--- src/rtl/div32_seq_pkg.sv ---
// Shared divider definitions: op-code encoding, FSM state encoding and
// the datapath width used across the core.
package div32_seq_pkg;

  localparam int XLEN = 32;

  localparam logic [1:0] DIV_OP_DIV  = 2'b00;
  localparam logic [1:0] DIV_OP_DIVU = 2'b01;
  localparam logic [1:0] DIV_OP_REM  = 2'b10;
  localparam logic [1:0] DIV_OP_REMU = 2'b11;

  typedef enum logic [1:0] {
    S_IDLE   = 2'b00,
    S_CALC   = 2'b01,
    S_FINISH = 2'b10
  } div_state_e;

  // Magnitude of a two's-complement value when the op is signed; raw otherwise.
  function automatic logic [XLEN-1:0] abs_if(input logic [XLEN-1:0] v, input logic en);
    return (en && v[XLEN-1]) ? -v : v;
  endfunction

endpackage

--- src/rtl/div_sub_step.sv ---
// Combinational trial subtractor for one restoring-division step:
// diff = rem - divisor as a ripple-carry add of ~divisor with carry-in 1.
module div_sub_step #(
  parameter int W = 33
) (
  input  logic [W-1:0] rem,
  input  logic [W-1:0] divisor,
  output logic [W-1:0] diff,
  output logic         nonneg
);

  logic [W-1:0] carry;

  assign carry[0] = 1'b1;

  generate
    for (genvar gi = 0; gi < W; gi++) begin : g_fa
      assign diff[gi] = rem[gi] ^ ~divisor[gi] ^ carry[gi];
      if (gi < W - 1) begin : g_carry
        assign carry[gi+1] = (rem[gi] & ~divisor[gi]) | (carry[gi] & (rem[gi] ^ ~divisor[gi]));
      end
    end
  endgenerate

  assign nonneg = ~diff[W-1];

endmodule

--- src/rtl/div32_seq.sv ---
// Sequential restoring divider for DIV/DIVU/REM/REMU: one quotient bit per
// clock, with single-cycle fast paths for divide-by-zero and signed overflow.
module div32_seq
  import div32_seq_pkg::*;
#(
  parameter int N = XLEN
) (
  input  logic         clk,
  input  logic         rst,
  input  logic         start,
  input  logic [1:0]   op,
  input  logic [N-1:0] dividend,
  input  logic [N-1:0] divisor,
  output logic         busy,
  output logic         done,
  output logic [N-1:0] result
);

  localparam int CW = $clog2(N);

  div_state_e    state_reg, state_next;
  logic          rem_sel_reg, rem_sel_next;
  logic [N-1:0]  dq_reg, dq_next;
  logic [N-1:0]  rem_reg, rem_next;
  logic [N-1:0]  dsr_reg, dsr_next;
  logic          neg_q_reg, neg_q_next;
  logic          neg_r_reg, neg_r_next;
  logic [CW-1:0] count_reg, count_next;
  logic [N-1:0]  result_reg, result_next;
  logic          done_reg, done_next;
  logic          busy_reg, busy_next;

  logic          signed_op;
  logic [N-1:0]  a_abs, b_abs;
  logic [N:0]    rem_shift, trial;
  logic          trial_ok;
  logic [N-1:0]  q_final, r_final;

  assign signed_op = ~op[0];
  assign a_abs     = abs_if(dividend, signed_op);
  assign b_abs     = abs_if(divisor, signed_op);

  // The stored remainder is always below the divisor, so N bits suffice;
  // only the shifted trial operand needs the extra top bit.
  assign rem_shift = {rem_reg, dq_reg[N-1]};
  assign q_final   = neg_q_reg ? -dq_reg : dq_reg;
  assign r_final   = neg_r_reg ? -rem_reg : rem_reg;

  div_sub_step #(.W(N + 1)) u_step (
    .rem     (rem_shift),
    .divisor ({1'b0, dsr_reg}),
    .diff    (trial),
    .nonneg  (trial_ok)
  );

  always_ff @(posedge clk) begin
    if (rst) begin
      state_reg   <= S_IDLE;
      rem_sel_reg <= 1'b0;
      dq_reg      <= '0;
      rem_reg     <= '0;
      dsr_reg     <= '0;
      neg_q_reg   <= 1'b0;
      neg_r_reg   <= 1'b0;
      count_reg   <= '0;
      result_reg  <= '0;
      done_reg    <= 1'b0;
      busy_reg    <= 1'b0;
    end else begin
      state_reg   <= state_next;
      rem_sel_reg <= rem_sel_next;
      dq_reg      <= dq_next;
      rem_reg     <= rem_next;
      dsr_reg     <= dsr_next;
      neg_q_reg   <= neg_q_next;
      neg_r_reg   <= neg_r_next;
      count_reg   <= count_next;
      result_reg  <= result_next;
      done_reg    <= done_next;
      busy_reg    <= busy_next;
    end
  end

  always_comb begin
    state_next   = state_reg;
    rem_sel_next = rem_sel_reg;
    dq_next      = dq_reg;
    rem_next     = rem_reg;
    dsr_next     = dsr_reg;
    neg_q_next   = neg_q_reg;
    neg_r_next   = neg_r_reg;
    count_next   = count_reg;
    result_next  = result_reg;
    done_next    = 1'b0;
    busy_next    = busy_reg;

    case (state_reg)
      S_IDLE: begin
        if (start) begin
          rem_sel_next = op[1];
          busy_next    = 1'b1;
          count_next   = CW'(N - 1);
          rem_next     = '0;
          dq_next      = a_abs;
          dsr_next     = b_abs;
          neg_q_next   = signed_op & (dividend[N-1] ^ divisor[N-1]);
          neg_r_next   = signed_op & dividend[N-1];
          state_next   = S_CALC;
          // Fast paths preload final q/r with signs already resolved.
          if (divisor == '0) begin
            dq_next    = '1;
            rem_next   = dividend;
            neg_q_next = 1'b0;
            neg_r_next = 1'b0;
            state_next = S_FINISH;
          end else if (signed_op && dividend == {1'b1, {(N-1){1'b0}}} && divisor == '1) begin
            dq_next    = {1'b1, {(N-1){1'b0}}};
            rem_next   = '0;
            neg_q_next = 1'b0;
            neg_r_next = 1'b0;
            state_next = S_FINISH;
          end
        end
      end
      S_CALC: begin
        rem_next = trial_ok ? trial[N-1:0] : rem_shift[N-1:0];
        dq_next  = {dq_reg[N-2:0], trial_ok};
        if (count_reg == '0) begin
          state_next = S_FINISH;
        end else begin
          count_next = count_reg - 1'b1;
        end
      end
      S_FINISH: begin
        result_next = rem_sel_reg ? r_final : q_final;
        done_next   = 1'b1;
        busy_next   = 1'b0;
        state_next  = S_IDLE;
      end
      default: state_next = S_IDLE;
    endcase
  end

  assign busy   = busy_reg;
  assign done   = done_reg;
  assign result = result_reg;

endmodule

--- config.mk ---
export PLATFORM = asap7
export DESIGN_NAME = div32_seq
export DESIGN_NICKNAME = d
export VERILOG_FILES = /design/src/rtl/div32_seq_pkg.sv /design/src/rtl/div_sub_step.sv /design/src/rtl/div32_seq.sv
export SDC_FILE = /design/constraint.sdc
export NUM_CORES = 1
export LEC_CHECK = 0
export BUFFER_PORTS_ARGS = -buffer_cell BUFx3_ASAP7_75t_R
export CELL_PAD_IN_SITES_DETAIL_PLACEMENT = 1
export CELL_PAD_IN_SITES_GLOBAL_PLACEMENT = 1
export CORE_UTILIZATION = 38
export CORNER = TC
export DETAILED_ROUTE_END_ITERATION = 16
export HOLD_SLACK_MARGIN = 3.0
export PLACE_DENSITY_LB_ADDON = 0.1
export SYNTH_ARGS = -nofsm -noshare
export SYNTH_HDL_FRONTEND = slang
export SYNTH_HIERARCHICAL = 1
export SYNTH_MINIMUM_KEEP_SIZE = 0
export SYNTH_SLANG_ARGS = --single-unit
--- constraint.sdc ---
# times in ps, capacitances in fF
create_clock -name clk -period 1455 [get_ports clk]
set_input_delay 72.75 -clock clk [delete_from_list [all_inputs] [get_ports clk]]
set_output_delay 72.75 -clock clk [all_outputs]
set_load 0.5 [all_outputs]
### Word level (Yosys, flattened, before mapping)

Cells that the tools add are included.

| word-level totals | value |
|---|---|
| flip-flop bits (word level) | 140 |
| bits of input ports | 69 |
| output and inout port bits | 34 |
| logic and storage cells | 263 |

| operators by class | value |
|---|---|
| add/sub/neg operators | 5 |
| equal/unequal tests | 7 |
| multiplexer cells | 28 |
| bitwise gates (word level) | 198 |
| reduce and logical (&&, ||, !) cells | 14 |

Operators by type and width:

| cell | number |
|---|---|
| 32-bit two-way mux | 11 |
| 32-bit negator | 4 |
| 32-bit one-hot mux with 2 select lines | 2 |
| 1-bit AND | 65 |
| 1-bit bitwise XOR | 65 |
| 32-bit == test (second input constant) | 2 |
| 1-bit NOT | 36 |
| 32-bit zero test | 1 |
| 1-bit OR | 32 |
| 5-bit two-way mux | 2 |
| 5-bit one-hot mux with 2 select lines | 1 |
| 2-bit two-way mux | 4 |
| 2-bit AND reduction | 4 |
| 1-bit two-way mux | 6 |
| 2-bit inequality test (second input constant) | 3 |
| 5-bit zero test | 1 |
| 5-bit by 1-bit subtractor with 5-bit output (second input constant) | 1 |
| 1-bit logical AND | 4 |
| 2-bit one-hot mux with 2 select lines | 1 |
| 2-bit nonzero test | 2 |
| 3-bit AND reduction | 1 |
| 2-bit by 1-bit == test with 1-bit output (second input constant) | 1 |
| 2-bit == test (second input constant) | 1 |
| 2-bit zero test | 1 |
| 1-bit one-hot mux with 2 select lines | 1 |

### Logic depth before layout (Yosys ltp)

Gate-level depths: netlist (run 1).

| depth | value |
|---|---|
| depth in word-level cells | 68 |
| gate-level depth with buffers | 71 |

### Hierarchy

Netlist (run 1), hierarchy kept.

Modules (own cells, without submodules):

| module | instances | cells each | area each (sq um) |
|---|---|---|---|
| div32_seq | 1 | 1210 | 145.552 |
| div_sub_step | 1 | 98 | 9.812 |

### Worst setup path before layout (run 1)

No wires, ideal clock.

| path | value |
|---|---|
| path type | register to register |
| start point | register dq_reg[31] |
| end point | register rem_reg[18] |
| library setup time | 20.1 ps |
| arrival time | 1506.4 ps |
| setup slack | -71.5 ps |
| cell stages (with the launch flop) | 72 |
| path buffers | 2 |
| cells stage by stage | DFFHQNx1 -> INVx1 -> INVx1 -> AND2x2 -> FAx1 -> INVx1 -> FAx1 -> INVx1 -> FAx1 -> INVx1 -> FAx1 -> INVx1 -> FAx1 -> INVx1 -> FAx1 -> INVx1 -> FAx1 -> INVx1 -> [36 not listed] -> FAx1 -> INVx1 -> FAx1 -> INVx1 -> FAx1 -> INVx1 -> FAx1 -> INVx1 -> FAx1 -> FAx1 -> XNOR2x1 -> XOR2x1 -> BUFx2 -> BUFx2 -> NOR2x1 -> AO21x1 -> AO221x1 -> OA211x2 |

| on the way | value |
|---|---|
| cells in the longest elaborated chain, start to end | 67 |

RTL lines:

| item | line | text |
|---|---|---|
| start, declared | div32_seq.sv:23 | `logic [N-1:0] dq_reg, dq_next;` |
| start signal, assigned | div32_seq.sv:72 | `dq_reg <= dq_next;` |
| 1-bit AND or 1-bit bitwise XOR (tied branches) | div_sub_step.sv:20 | `assign carry[gi+1] = (rem[gi] & ~divisor[gi]) \| (carry[gi] & (rem[gi] ^ ~divisor[gi]));` |
| 1-bit OR * | div_sub_step.sv:20 |  |
| 1-bit AND * | div_sub_step.sv:20 |  |
| 1-bit OR * | div_sub_step.sv:20 |  |
| 1-bit AND * | div_sub_step.sv:20 |  |
| 1-bit OR * | div_sub_step.sv:20 |  |
| 1-bit AND * | div_sub_step.sv:20 |  |
| 1-bit OR * | div_sub_step.sv:20 |  |
| [51 not listed] | n/a |  |
| 1-bit OR | div_sub_step.sv:20 |  |
| 1-bit AND | div_sub_step.sv:20 |  |
| 1-bit OR | div_sub_step.sv:20 |  |
| 1-bit AND | div_sub_step.sv:20 |  |
| 1-bit OR | div_sub_step.sv:20 |  |
| 1-bit bitwise XOR | div_sub_step.sv:18 | `assign diff[gi] = rem[gi] ^ ~divisor[gi] ^ carry[gi];` |
| 32-bit two-way mux * | div32_seq.sv:126 | `rem_next = trial_ok ? trial[N-1:0] : rem_shift[N-1:0];` |
| 32-bit one-hot mux with 2 select lines * | div32_seq.sv:97 | `case (state_reg)` |
| end signal, assigned | div32_seq.sv:73 | `rem_reg <= rem_next;` |
| end, declared | div32_seq.sv:24 | `logic [N-1:0] rem_reg, rem_next;` |

Mark *: on every way between the ends. The rest lies on a longest branch, timed or not.
A chain may end at the register's enable or synchronous reset.

### Worst setup path after layout (run 1)

| path | value |
|---|---|
| start point | register dq_reg[31] |
| end point | register rem_reg[3] |

| on the way | value |
|---|---|
| cells in the longest elaborated chain, start to end | 67 |

RTL lines:

| item | line |
|---|---|
| 1-bit AND or 1-bit bitwise XOR (tied branches) | div_sub_step.sv:20 |
| 1-bit OR * | div_sub_step.sv:20 |
| 1-bit AND * | div_sub_step.sv:20 |
| 1-bit OR * | div_sub_step.sv:20 |
| 1-bit AND * | div_sub_step.sv:20 |
| 1-bit OR * | div_sub_step.sv:20 |
| 1-bit AND | div_sub_step.sv:20 |
| 1-bit OR | div_sub_step.sv:20 |
| [51 not listed] | n/a |
| 1-bit OR | div_sub_step.sv:20 |
| 1-bit AND | div_sub_step.sv:20 |
| 1-bit OR | div_sub_step.sv:20 |
| 1-bit AND | div_sub_step.sv:20 |
| 1-bit OR | div_sub_step.sv:20 |
| 1-bit bitwise XOR | div_sub_step.sv:18 |
| 32-bit two-way mux * | div32_seq.sv:126 |
| 32-bit one-hot mux with 2 select lines * | div32_seq.sv:97 |

Marked as above.

==> out/qor.yml, run 1 <==
combPwrFrac: 0.479
syn_area_per_cell_um2: 0.119
initial_core_util: 0.386
ys_warn_count: 33
dp_hpwl_um: 3280
fin_area_um2: 173
cts.sinks: 140
finalWeightedCongestion: 0.577
grt_max_degree: 71
seqPwrFrac: 0.286
placed_area_um2: 164
tns_ps: -2031
p_int_w: 0.000358
violations: "negative setup slack"
dpl.cell_count: 1487
leakage_nw: 148
vias: 12200
rows: 74
area_growth_pct: 11.4
worstPathRequired_ps: 1528
worstHoldStart: "divisor[17]"
setup_viol: 33
r2r-start: "dq_reg[31]$_SDFFE_PP0P_"
slew_headroom: 0.275
start_kind: "flip-flop"
p_sw_frac: 0.356
post_drt_wl_per_cell_um: 2.88
first_pass_iters: 4
drt-m2-wl_um: 1910
drive_gt1_frac: 0.344
hold_path_depth: 3
grt_pass1_vias: 11200
clkPwrFrac: 0.236
hold_viol_final: 0
routed_wl_um: 4410
min_to: "dsr_reg[17]$_SDFFE_PP0P_"
drtIter0Drc: 303
power_switching_w: 0.000198
cts-root-buf: "BUFx4"
num-fill-cells: 2600
powerDensity_nw_per_um2: 3220
coreArea_um2: 402
numPortBuffers: 102
layout.nets: 1469
max_cap_violations: 0
antenna_cells: 0
ff2ff_setup_slack_ps: -67
die_w_um: 22.2
critPathMaxStageDelay_ps: 54
worst_slack_ps: -66.9
worstPathMaxFanout: 5
wl_m4_um: 283
clock_latency_ps: 88
worst_slew_pin_slew_ps: 232
track_usage: 0.109
cts_tree: "done"
drc: 0
wl_m3_um: 2120
syn_area_um2: 155
worst_r2r_endpoint: "rem_reg[3]$_SDFFE_PP0P_"
drtAntennaViolNets: 0
r2r_cells: 71
ir_drop_v: 0.000842
htreeDepth: 4
timing.final.crit_share: 1.05
grt.overflow.total: 0
status: "finished with violations"
max_clock_freq_ghz: 0.657
vias_per_cell: 7.98
grt_pass1_wl_um: 6540
rsz0062_at_grt: "true"
cts_buffer_depth: 2
synth_nets: 1407
path_clk_slew_ps: 15
cts_buffers: 17
min_path_type: "in2reg"
top_layer: "M5"
die-height_um: 22.2
finalCriticalPeriod_ps: 1522
cp_slowest_cell: "DFFHQNx1"
maxSlewViolCount: 0
io_pins: 103
critPathKind: "reg2reg"
worstSetupEndpointType: "flip-flop"
finalNonFillerCells: 1530
syn_inst: 1307
arrival_ps: 1595
die-area_um2: 493
finalClockSkew_ps: 6.05
power groups by stage:
stage / Sequential [W] / Clock [W] / Combinational [W]
2_1_floorplan: 0.000157 / 0 / 0.000210
3_3_place_gp: 0.000162 / 0 / 0.000235
3_5_place_dp: 0.000162 / 0 / 0.000236
5_1_grt: 0.000160 / 0.000136 / 0.000278
6_report: 0.000159 / 0.000131 / 0.000266
4_1_cts: 0.000158 / 0.000132 / 0.000254
area by class of cell:
class	count	area, µm²	share of cell area
clock buffer	27	5.67	0.0328
clock inverter	5	0.394	0.00228
inverter	210	9.20	0.0532
multi-input combinational	867	99.1	0.574
sequential	140	40.8	0.236
tap	148	4.32	0.0250
tie	1	0.0437	0.000253
timing repair buffer	132	13.2	0.0766
worst max-delay path by stage:
stage	slack (ps)	end	depth (start not counted)	from
CTS	-85	rem_reg[17]$_SDFFE_PP0P_	70	dq_reg[31]$_SDFFE_PP0P_
finish	-67	rem_reg[3]$_SDFFE_PP0P_	71	dq_reg[31]$_SDFFE_PP0P_
floorplan	-35	rem_reg[18]$_SDFFE_PP0P_	71	dq_reg[31]$_SDFFE_PP0P_
detailed placement	-86	rem_reg[26]$_SDFFE_PP0P_	70	dq_reg[31]$_SDFFE_PP0P_
global route	-178	rem_reg[15]$_SDFFE_PP0P_	71	dq_reg[31]$_SDFFE_PP0P_
global placement	-84	rem_reg[27]$_SDFFE_PP0P_	70	dq_reg[31]$_SDFFE_PP0P_
worst max-delay path: cells and delay by family (launching register included):
kind / cells / cell delay [ps]
xor gates and xnor gates: 2 / 61
and+or+nand+nor: 2 / 32
AOI/OAI and AO/OA: 3 / 66
adders and majority gates: 31 / 710
buffers and inverters: 33 / 575
DFF: 1 / 54
through the flow:
| step | total power [W] | worst slack, ps | utilization | hold slack [ps] |
|---|---|---|---|---|
| after floorplan | 0.000366 | -35.0 | - | 50.6 |
| after global placement | 0.000397 | -83.7 | 0.408 | 52.3 |
| after detailed placement | 0.000398 | -86.0 | 0.408 | 52.5 |
| after CTS | 0.000544 | -85.0 | 0.426 | 6.27 |
| after global routing | 0.000574 | -178 | 0.429 | 3.66 |
| final | 0.000556 | -66.9 | 0.429 | 11.2 |
metal layers:
metal,up-vias,global-route usage
M1,4598,-
M2,6965,0.267
M3,565,0.215
M4,83,0.0224
M5,0,0.0244
M6,0,0
M7,-,0
placed cells by master, fill, tap and decap left out, types with 31 or more instances in the layout:
cell,count
INVx1,209
OA21x2,43
OR3x1,48
AND4x1,36
AO221x1,40
OA211x2,78
FAx1,31
AND2x2,37
NOR2x1,41
AND3x1,50
BUFx3,122
XNOR2x2,79
AO21x1,101
OR2x2,34
DFFHQNx1,140
NAND2x1,61
repair_timing:
action | CTS | global route
hold buffers | 0 | 0
pin swaps | 4 | 2
hold endpoints to repair | 0 | 0
setup buffers | 3 | 3
endpoints found under the setup margin | 33 | 33
resized for setup | 9 | 12
cloned | 3 | 3
(Power assumes the default switching activity.)
==> run 2: changes to the inputs <==
--- a/config.mk
+++ b/config.mk
@@ -8,6 +8,7 @@
 export BUFFER_PORTS_ARGS = -buffer_cell BUFx3_ASAP7_75t_R
 export CELL_PAD_IN_SITES_DETAIL_PLACEMENT = 1
 export CELL_PAD_IN_SITES_GLOBAL_PLACEMENT = 1
+export CORE_ASPECT_RATIO = 1.5
 export CORE_UTILIZATION = 38
 export CORNER = TC
 export DETAILED_ROUTE_END_ITERATION = 16
==> out/qor.yml, run 2 (same netlist as run 1, synthesis figures left out) <==
status: "finished with violations"  # unchanged
violations: "negative setup slack"  # unchanged
initial_core_util: 0.383  # was 0.386
leakage_nw: 150  # was 148 nW
drtAntennaViolNets: 0  # unchanged
drt-m2-wl_um: 1650  # was 1910 µm
drc: 0  # unchanged
numPortBuffers: 102  # unchanged
num-fill-cells: 2604  # was 2600
ir_drop_v: 0.00134  # was 0.000842 V
worst_slew_pin_slew_ps: 217  # was 232 ps
arrival_ps: 1607  # was 1595 ps
io_pins: 103  # unchanged
finalClockSkew_ps: 6.59  # was 6.05 ps
die_w_um: 18.5  # was 22.2 µm
dp_hpwl_um: 3240  # was 3280 µm
worstPathRequired_ps: 1524  # was 1528 ps
worstPathBufferInverterCount: 33  # unchanged
critPathMaxStageDelay_ps: 54  # about the same
worstSetupEndpointType: "flip-flop"  # unchanged
first_pass_iters: 5  # was 4
path_depth: 70  # was 71
die-height_um: 26.8  # was 22.2 µm
area_growth_pct: 12.6  # was 11.4%
grt_pass1_wl_um: 6480  # was 6540 µm
wl_m3_um: 2330  # was 2120 µm
worst_slack_ps: -82.9  # was -66.9 ps
p_sw_frac: 0.338  # was 0.356
clock_latency_ps: 80  # was 88 ps
path_clk_slew_ps: 13  # was 15 ps
r2r_cells: 70  # was 71
drive_gt1_frac: 0.336  # was 0.344
register_area_um2: 40.8  # unchanged
min_path_type: "in2reg"  # unchanged
grt.overflow.total: 0  # unchanged
cts_buffers: 17  # unchanged
worstPathMaxFanout: 9  # was 5
final_cell_mix: "209 x INVx1, 140 x DFFHQNx1, 120 x BUFx3"  # was 209 x INVx1, 140 x DFFHQNx1, 122 x BUFx3
cts_tree: "done"  # unchanged
power_switching_w: 0.000198  # about the same
rsz0062_at_grt: "true"  # unchanged
maxSlewViolCount: 0  # unchanged
htreeDepth: 4  # unchanged
cp_slowest_cell: "DFFHQNx1"  # unchanged
r2r-start: "dq_reg[31]$_SDFFE_PP0P_"  # unchanged
p_int_w: 0.000388  # was 0.000358 W
cts_buffer_depth: 2  # unchanged
crit_family: "adder cells"  # unchanged
vias: 12000  # was 12200
dp_slack_ps: -94.7  # was -86.0 ps
worst_r2r_endpoint: "rem_reg[11]$_SDFFE_PP0P_"  # was rem_reg[3]$_SDFFE_PP0P_
powerDensity_nw_per_um2: 3350  # was 3220 nW/µm²
finalWeightedCongestion: 0.550  # was 0.577
setup.worst_path.start: "dq_reg[31]$_SDFFE_PP0P_"  # unchanged
cts-root-buf: "BUFx8"  # was BUFx4
wl_m4_um: 244  # was 283 µm
die-area_um2: 495  # was 493 µm²
vias_per_cell: 7.72  # was 7.98
tns_ps: -2587  # was -2031 ps
max_clock_freq_ghz: 0.650  # was 0.657 GHz
finalCriticalPeriod_ps: 1538  # was 1522 ps
grt_max_degree: 75  # was 71
critical_path.endpoint: "rem_reg[11]$_SDFFE_PP0P_"  # was rem_reg[3]$_SDFFE_PP0P_
grt_pass1_vias: 11400  # was 11200
routed_wl_um: 4300  # was 4410 µm
cts.sinks: 140  # unchanged
setup_viol: 33  # unchanged
coreArea_um2: 405  # was 402 µm²
cts-hold-fix-buffers: 0  # unchanged
post_drt_wl_per_cell_um: 2.76  # was 2.88 µm
clkPwrFrac: 0.282  # was 0.236
rows: 91  # was 74
hold_viol_final: 0  # unchanged
layout_commonest_cell: "INVx1"  # unchanged
ff2ff_setup_slack_ps: -83  # was -67 ps
max_cap_violations: 0  # unchanged
start_kind: "flip-flop"  # unchanged
critPathKind: "reg2reg"  # unchanged
drtIter0Drc: 288  # was 303
track_usage: 0.105  # was 0.109
antenna_cells: 0  # unchanged
seqPwrFrac: 0.273  # was 0.286
multi_input_area_um2: 98.6  # was 99.1 µm²
combPwrFrac: 0.445  # was 0.479
timing.final.crit_share: 1.06  # was 1.05
slew_headroom: 0.323  # was 0.275
layout.nets: 1467  # was 1469
## run 2: changes by cell type in the layout (fill, tap and decap cells not counted)
cell     previous run  this run
BUFx16f             2        19
BUFx12f             4         1
BUFx3             122       120
BUFx8               0         2
BUFx2               2         4
INVx3               4         1
BUFx10             19         4
NOR2x2              9         0
INVx5               1         0
BUFx4               1         0
NOR2x1             41        50
## run 2: worst min-delay path by stage
| stage | slack, ps | to | cells past startpoint | startpoint |
|---|---|---|---|---|
| 3_3_place_gp | 53 | result[21]$_SDFFE_PP0P_ | 1 | result[21]$_SDFFE_PP0P_ |
| 4_1_cts | 15 | dsr_reg[17]$_SDFFE_PP0P_ | 3 | divisor[17] |
| 6_report | 19 | dsr_reg[17]$_SDFFE_PP0P_ | 3 | divisor[17] |
| 3_5_place_dp | 54 | result[21]$_SDFFE_PP0P_ | 1 | result[21]$_SDFFE_PP0P_ |
| 2_1_floorplan | 51 | result[21]$_SDFFE_PP0P_ | 1 | result[21]$_SDFFE_PP0P_ |
| 5_1_grt | 15 | dsr_reg[17]$_SDFFE_PP0P_ | 3 | divisor[17] |
## run 2: stage by stage
stage	util	hold WS [ps]	cells	power [W]	area [µm²]
after floorplan	-	50.6	1307	0.000366	156
after global placement	0.407	52.8	1518	0.000395	165
after CTS	0.431	14.5	1557	0.000583	174
after global routing	0.432	15.1	1560	0.000604	175
final	0.432	18.9	1560	0.000586	175
after detailed placement	0.407	53.8	1518	0.000396	165
## run 2: repair_timing
item	CTS	global route
gates resized for setup	8	1
pin swaps	4	2
setup endpoints to repair	33	33
setup buffers	4	1
gates cloned	5	2
## run 2: area by class of cell
| type | count | share of cell area |
|---|---|---|
| clock buffer | 29 | 0.0444 |
| clock inverter | 1 | 0.000417 |
| inverter | 210 | 0.0526 |
| multi-input combinational | 867 | 0.564 |
| sequential | 140 | 0.234 |
| tap | 182 | 0.0304 |
| tie | 1 | 0.000250 |
| timing repair buffer | 130 | 0.0742 |
## run 2: tightest hold or removal path, stage by stage
cell and delay, ps:
BUFx3 16, XNOR2x1 13, AOI21x1 9
## run 2: per-layer routing
layer,global-route usage,part of all wire
M2,0.226,0.38
M3,0.238,0.54
M4,0.0178,0.057
M5,0.0236,0.018
M6,0,0
M7,0,0
## run 2: power by group through the flow
stage	logic [W]	clock network, W	registers, W
finish	0.000261	0.000165	0.000160
global route	0.000273	0.000170	0.000161
CTS	0.000257	0.000166	0.000160
detailed placement	0.000233	0	0.000163
global placement	0.000232	0	0.000163
floorplan	0.000210	0	0.000157
